### config.mk
export PLATFORM = asap7
export DESIGN_NAME = sorter_scheduler
export DESIGN_NICKNAME = d
export VERILOG_FILES = /design/src/rtl/sort_pkg.sv /design/src/rtl/sorter_scheduler_rr_arbiter.sv /design/src/rtl/sorter_scheduler.sv
export SDC_FILE = /design/constraint.sdc
export NUM_CORES = 1
export LEC_CHECK = 0
export BUFFER_PORTS_ARGS = -buffer_cell BUFx4_ASAP7_75t_R
export CAP_MARGIN = 20
export CORE_MARGIN = 1
export CORE_UTILIZATION = 58
export CORNER = BC
export DETAILED_ROUTE_END_ITERATION = 10
export GPL_ROUTABILITY_DRIVEN = 0
export MAX_ROUTING_LAYER = M5
export PLACE_DENSITY_LB_ADDON = 0.2
export SLEW_MARGIN = 20
export SYNTH_ARGS = -nofsm -noshare
export SYNTH_HDL_FRONTEND = slang
export SYNTH_SLANG_ARGS = --single-unit
### constraint.sdc
# times in ps, capacitances in fF
create_clock -name CLK -period 577 [get_ports CLK]
set_input_delay 57.7 -clock CLK [delete_from_list [all_inputs] [get_ports CLK]]
set_output_delay 57.7 -clock CLK [all_outputs]
set_load 0.5 [all_outputs]
### src/rtl/sort_pkg.sv
// Shared definitions for the insertion sorter and its frame scheduler.
package sort_pkg;

    localparam int DEF_WID = 9;
    localparam int DEF_DEP = 11;

    typedef enum logic [2:0] {
        S_IDLE,
        S_CLEAR,
        S_FILL,
        S_SETTLE,
        S_HOLD
    } state_t;

    function automatic int clog2(input int v);
        int r;
        r = 0;
        for (int i = 0; i < 31; i++) begin
            if ((1 << i) < v) r = i + 1;
        end
        return r;
    endfunction

endpackage

### src/rtl/sorter_scheduler_rr_arbiter.sv
// Combinational round-robin pick: first active request at or after ptr, wrapping modulo NREQ.
module rr_arbiter
    import sort_pkg::*;
#(
    parameter int NREQ = 4,
    parameter int IW   = 2
) (
    input  logic [NREQ-1:0] req,
    input  logic [IW-1:0]   ptr,
    output logic [NREQ-1:0] gnt,
    output logic [IW-1:0]   idx,
    output logic            any
);

    logic [IW:0] cand;

    always_comb begin
        gnt  = '0;
        idx  = '0;
        any  = 1'b0;
        cand = '0;
        for (int i = 0; i < NREQ; i++) begin
            cand = (IW+1)'(ptr) + (IW+1)'(i);
            if (cand >= (IW+1)'(NREQ)) cand = cand - (IW+1)'(NREQ);
            if (!any && req[cand[IW-1:0]]) begin
                any = 1'b1;
                idx = cand[IW-1:0];
            end
        end
        if (any) gnt[idx] = 1'b1;
    end

endmodule

### src/rtl/sorter_scheduler.sv
// Time-shares one insertion sorter between NREQ frame requesters and holds each sorted result
// until the consumer acknowledges it.
//
// state    | meaning
// S_IDLE   | arbitrate among REQ, register one-hot GNT
// S_CLEAR  | one-cycle SORT_RST pulse, push count and overflow cleared
// S_FILL   | forward granted samples until LAST or REQ drop
// S_SETTLE | down-count SETTLE cycles for the array to settle
// S_HOLD   | result stable on the sorter output until RES_ACK
module sorter_scheduler
    import sort_pkg::*;
#(
    parameter int WID    = DEF_WID,
    parameter int DEP    = DEF_DEP,
    parameter int NREQ   = 4,
    parameter int SETTLE = 2,
    localparam int IW    = (clog2(NREQ) < 1) ? 1 : clog2(NREQ)
) (
    input  logic                CLK,
    input  logic                RST,
    input  logic [NREQ-1:0]     REQ,
    input  logic [NREQ*WID-1:0] REQ_DIN,
    input  logic [NREQ-1:0]     REQ_VALID,
    input  logic [NREQ-1:0]     REQ_LAST,
    output logic [NREQ-1:0]     GNT,
    output logic                SORT_RST,
    output logic [WID-1:0]      SORT_DIN,
    output logic                SORT_VALID,
    input  logic [7:0]          SORT_NCELLS,
    output logic                RES_READY,
    output logic [IW-1:0]       RES_OWNER,
    output logic [7:0]          RES_COUNT,
    output logic                RES_ERR,
    input  logic                RES_ACK
);

    localparam logic [7:0] DEP8    = 8'(DEP);
    localparam logic [3:0] SETTLE4 = 4'(SETTLE);

    state_t          state, state_nxt;
    logic [IW-1:0]   gidx, ptr;
    logic [7:0]      count;
    logic            ovf;
    logic [3:0]      settle_cnt;
    logic [NREQ-1:0] arb_gnt;
    logic [IW-1:0]   arb_idx;
    logic            arb_any;
    logic            take, push, frame_end;
    logic            req_g, valid_g, last_g;
    logic [WID-1:0]  din_g;

    rr_arbiter #(.NREQ(NREQ), .IW(IW)) u_arb (
        .req (REQ),
        .ptr (ptr),
        .gnt (arb_gnt),
        .idx (arb_idx),
        .any (arb_any)
    );

    assign req_g   = REQ[gidx];
    assign valid_g = REQ_VALID[gidx];
    assign last_g  = REQ_LAST[gidx];
    assign din_g   = REQ_DIN[gidx*WID +: WID];

    function automatic logic [IW-1:0] wrap_inc(input logic [IW-1:0] g);
        return (g == IW'(NREQ - 1)) ? '0 : g + 1'b1;
    endfunction

    always_ff @(posedge CLK or negedge RST) begin
        if (!RST) state <= S_IDLE;
        else      state <= state_nxt;
    end

    always_comb begin
        state_nxt = state;
        take      = 1'b0;
        push      = 1'b0;
        frame_end = 1'b0;
        case (state)
            S_IDLE:   if (arb_any) state_nxt = S_CLEAR;
            S_CLEAR:  state_nxt = S_FILL;
            S_FILL: begin
                // A REQ drop ends the frame without taking a coincident sample.
                if (!req_g) begin
                    frame_end = 1'b1;
                end else if (valid_g) begin
                    take      = 1'b1;
                    push      = (count < DEP8);
                    frame_end = last_g;
                end
                if (frame_end) state_nxt = (count != 8'd0 || push) ? S_SETTLE : S_IDLE;
            end
            S_SETTLE: if (settle_cnt == 4'd0) state_nxt = S_HOLD;
            S_HOLD:   if (RES_ACK) state_nxt = S_IDLE;
            default:  state_nxt = S_IDLE;
        endcase
    end

    always_ff @(posedge CLK or negedge RST) begin
        if (!RST) begin
            GNT        <= '0;
            gidx       <= '0;
            ptr        <= '0;
            count      <= '0;
            ovf        <= 1'b0;
            settle_cnt <= '0;
            SORT_RST   <= 1'b0;
            SORT_DIN   <= '0;
            SORT_VALID <= 1'b0;
            RES_READY  <= 1'b0;
            RES_OWNER  <= '0;
            RES_COUNT  <= '0;
            RES_ERR    <= 1'b0;
        end else begin
            SORT_RST   <= (state == S_IDLE) && arb_any;
            SORT_VALID <= push;
            if (push) begin
                SORT_DIN <= din_g;
                count    <= count + 8'd1;
            end
            if (take && !push) ovf <= 1'b1;
            case (state)
                S_IDLE: if (arb_any) begin
                    GNT  <= arb_gnt;
                    gidx <= arb_idx;
                end
                S_CLEAR: begin
                    count <= '0;
                    ovf   <= 1'b0;
                end
                S_FILL: if (frame_end) begin
                    GNT        <= '0;
                    settle_cnt <= SETTLE4;
                    if (state_nxt == S_IDLE) ptr <= wrap_inc(gidx);
                end
                S_SETTLE: begin
                    if (settle_cnt != 4'd0) begin
                        settle_cnt <= settle_cnt - 4'd1;
                    end else begin
                        RES_READY <= 1'b1;
                        RES_OWNER <= gidx;
                        RES_COUNT <= count;
                        RES_ERR   <= ovf || (SORT_NCELLS != count);
                    end
                end
                S_HOLD: if (RES_ACK) begin
                    RES_READY <= 1'b0;
                    ptr       <= wrap_inc(gidx);
                end
                default: ;
            endcase
        end
    end

endmodule

==> results.json, run 1 <==
{
  "switching_power_uw": 250,
  "core_um2": 71.0,
  "finalCriticalPeriod_ps": 295,
  "tns_ps": 0,
  "cap_violations": 0,
  "r2r_start": "gidx[0]",
  "ioPinCount": 86,
  "initialDrtViolationCount": 86,
  "crit_path_start_kind": "flip-flop",
  "die_x_um": 10.5,
  "grt_max_degree": 52,
  "arrival_ps": 326,
  "n_fill_cell": 365,
  "ctsHoldBuffers": 0,
  "syn_to_final_growth_pct": 28.1,
  "crit_type": "reg2reg",
  "die_h_um": 10.5,
  "hold_viol_final": 0,
  "dp_hpwl_um": 646,
  "status": "finished clean",
  "yosysWarnings": 1,
  "fmax_ghz": 3.39,
  "portBuffers": 85,
  "route.m4.wl_um": 91,
  "ys_seq_elements": 47,
  "vias_per_cell": 6.25,
  "period_share": 0.512,
  "m2_length_um": 272,
  "cts_tree": "done",
  "final_nets": 499,
  "hp-class": "in2async",
  "grt_usage": 0.122,
  "antenna_left": 0,
  "ctsRootBufferMaster": "BUFx2",
  "p_comb_frac": 0.583,
  "startpoint": "gidx[0]",
  "synthArstFlopShare": 1.00,
  "whs_ps": 19.9,
  "postSynthCellCount": 316,
  "worstSetupEndpointType": "flip-flop",
  "r2r_setup_slack_ps": 282,
  "synth_cell_types": 36,
  "wl_m3_um": 400,
  "grt_pass1_vias": 3097,
  "power_frac_seq": 0.314,
  "p_sw_frac": 0.382,
  "postSynthAreaPerCell_um2": 0.133,
  "drt_wl_total_um": 811,
  "rsz0062_at_grt": "false",
  "synth_flop_cell": "DFFASRHQNx1",
  "n_antenna_cell": 0,
  "clockBufferDepth": 2,
  "slew_violations": 0,
  "synth_seq_area_share": 0.424,
  "setup_violations": 0,
  "first_pass_iters": 3,
  "cts.sinks": 47,
  "cp.required_ps": 608,
  "leakagePower_nw": 28.1,
  "dieArea_um2": 111,
  "relSlewSlack": 0.543,
  "cts_htree_levels": 2,
  "powerDensity_mw_per_mm2": 12100,
  "num_rows": 31,
  "critPathMaxFanout": 20,
  "wl_per_cell_um": 1.61,
  "skew_ps": 5.03,
  "p_clk_frac": 0.103,
  "overflow": 0,
  "start_util": 0.593,
  "vdd_ir_drop_max_mv": 2.80,
  "num_vias": 3146,
  "synth_area_um2": 42.0,
  "layout-drive-gt1-share": 0.367,
  "intPower_uw": 404,
  "worst_slew_pin_slew_ps": 146,
  "clk_latency_ps": 42,
  "grt_pass1_wl_um": 1350,
  "path_clk_slew_ps": 33,
  "numCtsBuffers": 5,
  "cts_setup_buffers": 0,
  "ctsResizeCount": 0,
  "drcViolationCount": 0
}
==> cells in the final DEF (no fill, tap or decap), drive strengths merged, types with 2 or more instances in the layout <==
cell type  Yosys  layout
BUF           15      92
NOR2          12      12
NAND2         45      45
OAI21         13      13
XOR2           2       2
OR3            8       8
AOI21          3       3
XNOR2          7       7
OA21          29      29
OA211         24      24
TIEHI          1      47
DFFASRHQN     47      47
OR4            7       7
AND4           3       3
OR5            2       2
OR2            2       2
INV           64      66
AND3           7       7
AND2           2       2
AO21          13      13
==> critical path, stage by stage (launching register included) <==
cell	delay, ps
DFFASRHQNx1	77
INVx1	43
OA211x2	46
OR5x1	45
NOR2x2	38
OA21x2	27
==> sequential cells by signal, indices dropped and copies added, names as in the netlist, 3 cells and up <==
signal,flops
SORT_DIN,9
RES_COUNT,8
count,8
GNT,4
settle_cnt,4
state,3
==> final timing paths <==
kind / depth (start not counted) / to
worst max-delay path: 5 / SORT_DIN[8]
max in group asynchronous: 1 / state[1]
worst max register to register: 5 / SORT_DIN[8]
worst min register to register: 1 / GNT[1]
worst min-delay path: 1 / RES_COUNT[4]
min in group CLK: 3 / RES_READY
==> cells in the mapped netlist (2+ instances only) <==
cell type / number / area [um^2]
OA21x2: 29 / 2.96
XNOR2x1: 2 / 0.350
OA211x2: 24 / 2.80
INVx1: 64 / 2.80
AND3x1: 7 / 0.612
NOR2x1: 10 / 0.875
OR5x1: 2 / 0.233
XNOR2x2: 5 / 0.802
AO21x1: 13 / 1.14
OR2x2: 2 / 0.175
DFFASRHQNx1: 47 / 17.8
BUFx2: 11 / 0.802
NOR2x2: 2 / 0.292
OR4x1: 7 / 0.714
AOI21x1: 3 / 0.350
NAND2x1: 45 / 3.94
OR3x1: 8 / 0.700
OAI21x1: 13 / 1.52
AND4x1: 3 / 0.306
AND2x2: 2 / 0.175
BUFx12f: 2 / 0.525
==> metrics by stage <==
stage	area, um^2	utilization	power, mW	cells	worst slack (ps)
3_3_place_gp	53.1	0.748	0.582	495	296
3_5_place_dp	53.1	0.748	0.588	495	288
2_1_floorplan	44.1	-	0.508	362	367
4_1_cts	53.8	0.759	0.654	503	284
6_report	53.8	0.759	0.653	503	282
5_1_grt	53.8	0.759	0.676	503	276
==> logic make-up after synthesis <==
logic type	synth area share
other	0.00104
AO/OA/AOI/OAI	0.239
AND/OR/NAND/NOR	0.197
XOR/XNOR	0.0354
flip-flops	0.424
buffers and inverters	0.104
==> metal layers <==
| metal | share of wire | vias to the layer above | global-route usage |
|---|---|---|---|
| M1 | - | 1234 | - |
| M2 | 0.34 | 1656 | 0.193 |
| M3 | 0.49 | 203 | 0.188 |
| M4 | 0.11 | 53 | 0.0434 |
| M5 | 0.058 | 0 | 0.0359 |
| M6 | 0 | 0 | - |
| M7 | 0 | - | - |
==> power groups by stage <==
| stage | Clock (mW) | Sequential, mW | Combinational, mW |
|---|---|---|---|
| global route | 0.0710 | 0.208 | 0.397 |
| CTS | 0.0680 | 0.205 | 0.381 |
| floorplan | 0 | 0.200 | 0.307 |
| finish | 0.0671 | 0.205 | 0.381 |
| global placement | 0 | 0.208 | 0.374 |
| detailed placement | 0 | 0.209 | 0.379 |
==> final cells by class <==
class | instances | area [um^2] | share of cell area
Multi-Input combinational cell | 189 | 19.8 | 0.368
Sequential cell | 47 | 17.8 | 0.331
Timing Repair Buffer | 86 | 8.76 | 0.163
Inverter | 64 | 2.80 | 0.0520
Tie cell | 47 | 2.06 | 0.0382
Tap cell | 62 | 1.81 | 0.0336
Clock buffer | 6 | 0.598 | 0.0111
Clock inverter | 2 | 0.175 | 0.00325
(Power assumes the default switching activity.)
==> run 2: changes to the inputs <==
--- a/config.mk
+++ b/config.mk
@@ -8,7 +8,7 @@
 export BUFFER_PORTS_ARGS = -buffer_cell BUFx4_ASAP7_75t_R
 export CAP_MARGIN = 20
 export CORE_MARGIN = 1
-export CORE_UTILIZATION = 58
+export CORE_UTILIZATION = 54
 export CORNER = BC
 export DETAILED_ROUTE_END_ITERATION = 10
 export GPL_ROUTABILITY_DRIVEN = 0
==> constraint.sdc (replaced) <==
# times in ps, capacitances in fF
create_clock -name CLK -period 280 [get_ports CLK]
set_input_delay 28 -clock CLK [delete_from_list [all_inputs] [get_ports CLK]]
set_output_delay 28 -clock CLK [all_outputs]
set_load 0.5 [all_outputs]
==> run 2 against run 1 <==
- non-clock buffer count up 4
- highest routed layer unchanged
- flip-flop and latch count unchanged
- sequential power up 100%
- critical endpoint is now state[1]
- largest power group unchanged
==> results.json, run 2 (same netlist as run 1, synthesis figures left out) <==
{
  "placed_area_um2": 53.5,
  "stdcell_count": 509,
  "cap_violations": 0,
  "p_total_mw": 1.37,
  "ctsResizeCount": 0,
  "start_util": 0.556,
  "drt_wl_total_um": 793,
  "syn_to_final_growth_pct": 29.5,
  "slowest_stage": "DFFASRHQNx1",
  "die_h_um": 10.8,
  "first_pass_iters": 2,
  "final_nets": 503,
  "rsz0062_at_grt": "false",
  "max_stage_delay_ps": 77,
  "vias_per_cell": 6.22,
  "status": "finished clean",
  "cp.required_ps": 312,
  "route.m4.wl_um": 91,
  "cts_tree": "done",
  "largest-register": "SORT_DIN",
  "drcViolationCount": 0,
  "ctsRootBufferMaster": "BUFx2",
  "numCtsBuffers": 5,
  "num_vias": 3165,
  "final_area_um2": 54.5,
  "cp_top_family": "flip-flops",
  "leakagePower_nw": 28.7,
  "clk_latency_ps": 42,
  "vdd_ir_drop_max_mv": 5.92,
  "worstSetupEndpointType": "flip-flop",
  "crit_chain": "BUFx6f > NAND2x1 > OA211x2 > OR4x1 > AO21x1 > AOI21x1 > OR4x1",
  "crit_path_start_kind": "flip-flop",
  "grt_usage": 0.116,
  "wl_per_cell_um": 1.56,
  "slew_violations": 0,
  "largestRegisters": "SORT_DIN: 9 flops, RES_COUNT: 8 flops, count: 8 flops",
  "grt_pass1_wl_um": 1330,
  "overflow": 0,
  "final_cell_mix": "BUFx4 (85), INVx1 (64), DFFASRHQNx1 (47), TIEHIx1 (47), NAND2x1 (45)",
  "cts_htree_levels": 2,
  "finalCriticalPeriod_ps": 246,
  "arrival_ps": 278,
  "portBuffers": 85,
  "critPathMaxFanout": 41,
  "n_antenna_cell": 0,
  "wl_m3_um": 381,
  "clockBufferDepth": 2,
  "dp_hpwl_um": 634,
  "path_common_cell": "OR4x1",
  "m2_length_um": 288,
  "largest_reg_flops": 9,
  "powerDensity_mw_per_mm2": 25100,
  "initialDrtViolationCount": 103,
  "layout-drive-gt1-share": 0.373,
  "ioPinCount": 86,
  "cts.sinks": 47,
  "dp.cells": 500,
  "antenna_left": 0,
  "core_um2": 75.6,
  "grt_pass1_vias": 3029,
  "num_rows": 32,
  "path_clk_slew_ps": 32,
  "die_x_um": 10.8,
  "tns_ps": 0,
  "setup_violations": 0,
  "final_common_cell": "BUFx4",
  "worst-path-buf-inv": 1,
  "crit_type": "reg2reg",
  "whs_ps": 1.64,
  "skew_ps": 3.97,
  "grt_max_degree": 48,
  "relSlewSlack": 0.645,
  "fmax_ghz": 4.07,
  "dieArea_um2": 117,
  "worst_slew_pin_slew_ps": 113,
  "period_share": 0.878,
  "hp-class": "in2async",
  "hold_viol_final": 0
}
## run 2: cell types whose count changed in the layout (fill, tap and decap cells not counted), sizes merged
| cell | previous run | this run |
|---|---|---|
| INV | 66 | 65 |
| BUF | 92 | 97 |
## run 2: worst paths after layout
check	start	end	slack, ps	depth (start not counted)
worst max-delay path	gidx[1]	state[1]	34	7
worst min-delay path	RST	SORT_DIN[2]	2	2
worst max register to register	gidx[1]	state[1]	34	7
worst min register to register	GNT[1]	GNT[1]	40	1
max in group asynchronous	RST	settle_cnt[2]	243	2
min in group CLK	RES_ACK	RES_READY	7	3
## run 2: stage by stage
| step | setup slack (ps) | utilization |
|---|---|---|
| 6_report | 34.1 | 0.720 |
| 5_1_grt | 24.4 | 0.720 |
| 4_1_cts | 34.3 | 0.720 |
| 3_5_place_dp | 38.1 | 0.707 |
| 3_3_place_gp | 40.6 | 0.707 |
| 2_1_floorplan | 70.2 | - |
## run 2: where the power goes
part | switching, mW | internal [mW]
Sequential | 0.0620 | 0.358
Clock | 0.0850 | 0.0763
Combinational | 0.365 | 0.422
## run 2: metal layers
metal  global-route usage  up-vias  share of wire
M6                      -        0              0
M4                 0.0386       42           0.11
M3                  0.174      204           0.48
M5                 0.0280        0          0.040
M2                  0.196     1676           0.36
M7                      -        -              0
M1                      -     1243              -
## run 2: cell type report
class	count	area [um^2]
flip-flops and latches	47	17.8
well taps	64	1.87
repair buffers	90	9.16
tie cells	47	2.06
inverters	64	2.80
clock buffers	7	0.831
fillers	415	21.1
clock inverters	1	0.102
multi-input cells	189	19.8
## run 2: timing repair
item | in CTS | in global routing
endpoints found under the hold margin | 10 | 0
hold buffers | 1 | 0
setup buffers | 0 | 0
==> run 3: changes to the inputs <==
--- a/config.mk
+++ b/config.mk
@@ -5,10 +5,11 @@
 export SDC_FILE = /design/constraint.sdc
 export NUM_CORES = 1
 export LEC_CHECK = 0
-export BUFFER_PORTS_ARGS = -buffer_cell BUFx4_ASAP7_75t_R
+export ABC_AREA = 1
+export BUFFER_PORTS_ARGS = -buffer_cell BUFx2_ASAP7_75t_R
 export CAP_MARGIN = 20
 export CORE_MARGIN = 1
-export CORE_UTILIZATION = 54
+export CORE_UTILIZATION = 56
 export CORNER = BC
 export DETAILED_ROUTE_END_ITERATION = 10
 export GPL_ROUTABILITY_DRIVEN = 0
==> run 3 against run 2 <==
- worst setup slack worse by 2.6 ps
- sequential power decreased by 8.6%
- critical path depth is 2 higher
- synthesized area up 17%
- cell area up 8.3%
- global-route usage increased by 0.16 points
- clock power is 12% lower
- first-iteration DRC count down 72%
- fmax down 1.0%
- critical endpoint is now GNT[2]
- largest cell class unchanged
==> results.json, run 3 <==
{
  "initialDrtViolationCount": 29,
  "final_common_cell": "BUFx2",
  "tns_ps": 0,
  "synth_cell_types": 33,
  "wl_per_cell_um": 1.53,
  "m2_length_um": 347,
  "synth_area_um2": 49.1,
  "status": "finished clean",
  "cts_setup_buffers": 0,
  "skew_ps": 5.19,
  "relSlewSlack": 0.466,
  "largest_reg_flops": 9,
  "synth_commonest_cells": "NAND2x1 (68), INVx1 (58), DFFASRHQNx1 (47)",
  "num_vias": 3583,
  "fmax_ghz": 4.02,
  "vdd_ir_drop_max_mv": 7.88,
  "p_comb_frac": 0.669,
  "regArea_um2": 17.8,
  "largestRegisters": "SORT_DIN: 9 flops, RES_COUNT: 8 flops, count: 8 flops",
  "p_sw_frac": 0.509,
  "cap_violations": 0,
  "synth.area.top_cells": "DFFASRHQNx1 (36%), NAND2x1 (12%), NOR2x1 (7.8%)",
  "synth_flop_cell": "DFFASRHQNx1",
  "multi_input_area_um2": 26.4,
  "layout-drive-gt1-share": 0.291,
  "clockBufferDepth": 2,
  "path_clk_slew_ps": 32,
  "numCtsBuffers": 5,
  "p_clk_frac": 0.089,
  "cts.sinks": 47,
  "slew_violations": 0,
  "num_rows": 34,
  "leakagePower_nw": 29.7,
  "dp_hpwl_um": 729,
  "intPower_uw": 779,
  "synth_seq_area_share": 0.363,
  "grt_pass1_vias": 3461,
  "route.m4.wl_um": 83,
  "grt_pass1_wl_um": 1510,
  "grt_max_degree": 48,
  "postSynthAreaPerCell_um2": 0.127,
  "final_area_um2": 59.0,
  "start_util": 0.576,
  "ctsRootBufferMaster": "BUFx2",
  "cts_htree_levels": 2,
  "worstSetupEndpointType": "flip-flop",
  "setup_violations": 0,
  "drcViolationCount": 0,
  "yosysTopAreaCell": "DFFASRHQNx1",
  "n_antenna_cell": 0,
  "portBuffers": 85,
  "arrival_ps": 277,
  "rsz0062_at_grt": "false",
  "top_layer": "M5",
  "crit_type": "reg2reg",
  "synth_top_area_share": 0.363,
  "ctsHoldBuffers": 1,
  "grt_usage": 0.117,
  "period_share": 0.887,
  "final_nets": 574,
  "cp.required_ps": 309,
  "die_x_um": 11.4,
  "antenna_left": 0,
  "switching_power_uw": 808,
  "powerDensity_mw_per_mm2": 26900,
  "overflow": 0,
  "placed_area_um2": 58.1,
  "yosysWarnings": 1,
  "ioPinCount": 86,
  "synthArstFlopShare": 1.00,
  "power_frac_seq": 0.242,
  "n_fill_cell": 485,
  "finalCriticalPeriod_ps": 248,
  "wl_m3_um": 415,
  "first_pass_iters": 3,
  "ys_seq_elements": 47,
  "hold_viol_final": 0,
  "die_h_um": 11.4,
  "crit_path_start_kind": "flip-flop",
  "critPathMaxFanout": 11,
  "vias_per_cell": 6.14,
  "postSynthCellCount": 387,
  "yosysMostFrequentCell": "NAND2x1",
  "cts_tree": "done",
  "ctsResizeCount": 0,
  "drt_wl_total_um": 891,
  "clk_latency_ps": 43,
  "core_um2": 85.3,
  "largest-register": "SORT_DIN",
  "final_cell_mix": "BUFx2 (92), NAND2x1 (68), INVx1 (58), DFFASRHQNx1 (47), TIEHIx1 (47)",
  "hp-class": "in2async",
  "syn_to_final_growth_pct": 20.1,
  "dieArea_um2": 129,
  "worst_slew_pin_slew_ps": 171
}
## run 3: power by group through the flow
stage | registers (mW) | clock network [mW] | logic, mW
global route | 0.389 | 0.148 | 1.12
global placement | 0.389 | 0 | 1.05
CTS | 0.384 | 0.143 | 1.06
floorplan | 0.356 | 0 | 0.978
finish | 0.384 | 0.142 | 1.06
detailed placement | 0.391 | 0 | 1.06
## run 3: stage by stage
| step | cells | hold slack, ps | setup slack [ps] | total power, mW | utilization |
|---|---|---|---|---|---|
| floorplan | 433 | 11.1 | 71.8 | 1.33 | - |
| global placement | 574 | 36.4 | 41.0 | 1.44 | 0.681 |
| detailed placement | 574 | 37.9 | 36.3 | 1.45 | 0.681 |
| CTS | 583 | 0.0472 | 30.4 | 1.59 | 0.691 |
| global route | 584 | 11.1 | 22.4 | 1.65 | 0.692 |
| finish | 584 | 3.59 | 31.5 | 1.59 | 0.692 |
## run 3: area by class of cell
class | count | share of cell area
clock buffer | 6 | 0.0101
inverter | 65 | 0.0524
clock inverter | 2 | 0.00297
tap | 68 | 0.0336
timing repair buffer | 92 | 0.116
sequential | 47 | 0.302
multi-input combinational | 257 | 0.448
tie | 47 | 0.0349
## run 3: routing by layer
layer,vias up,track usage
M1,1429,-
M2,1904,0.215
M3,203,0.171
M4,47,0.0303
M5,0,0.0262
M6,0,-
M7,-,-
## run 3: worst max-delay path, cell delays in order (launching register included)
cell and delay (ps):
DFFASRHQNx1 83, XOR2x2 43, INVx2 10, NAND2x1 13, NAND2x1 15, NOR2x1 16, NAND3x1 12, INVx1 14
OAI21x1 13, OAI21x1 12
## run 3: worst paths after layout
check / startpoint / endpoint / slack, ps / depth (start not counted)
worst max-delay path: ptr[0] / GNT[2] / 32 / 9
worst min-delay path: RST / ptr[1] / 4 / 1
worst max register to register: ptr[0] / GNT[2] / 32 / 9
worst min register to register: settle_cnt[3] / settle_cnt[3] / 38 / 1
max in group asynchronous: RST / SORT_DIN[0] / 232 / 1
min in group CLK: RES_ACK / RES_READY / 13 / 4
## run 3: kinds of logic after synthesis
group	after synthesis	share of synthesized area
AO/OA/AOI/OAI	90	0.205
AND/OR/NAND/NOR	157	0.301
XOR/XNOR	10	0.0327
flip-flops	47	0.363
other	1	0.000891
buffers and inverters	82	0.0980
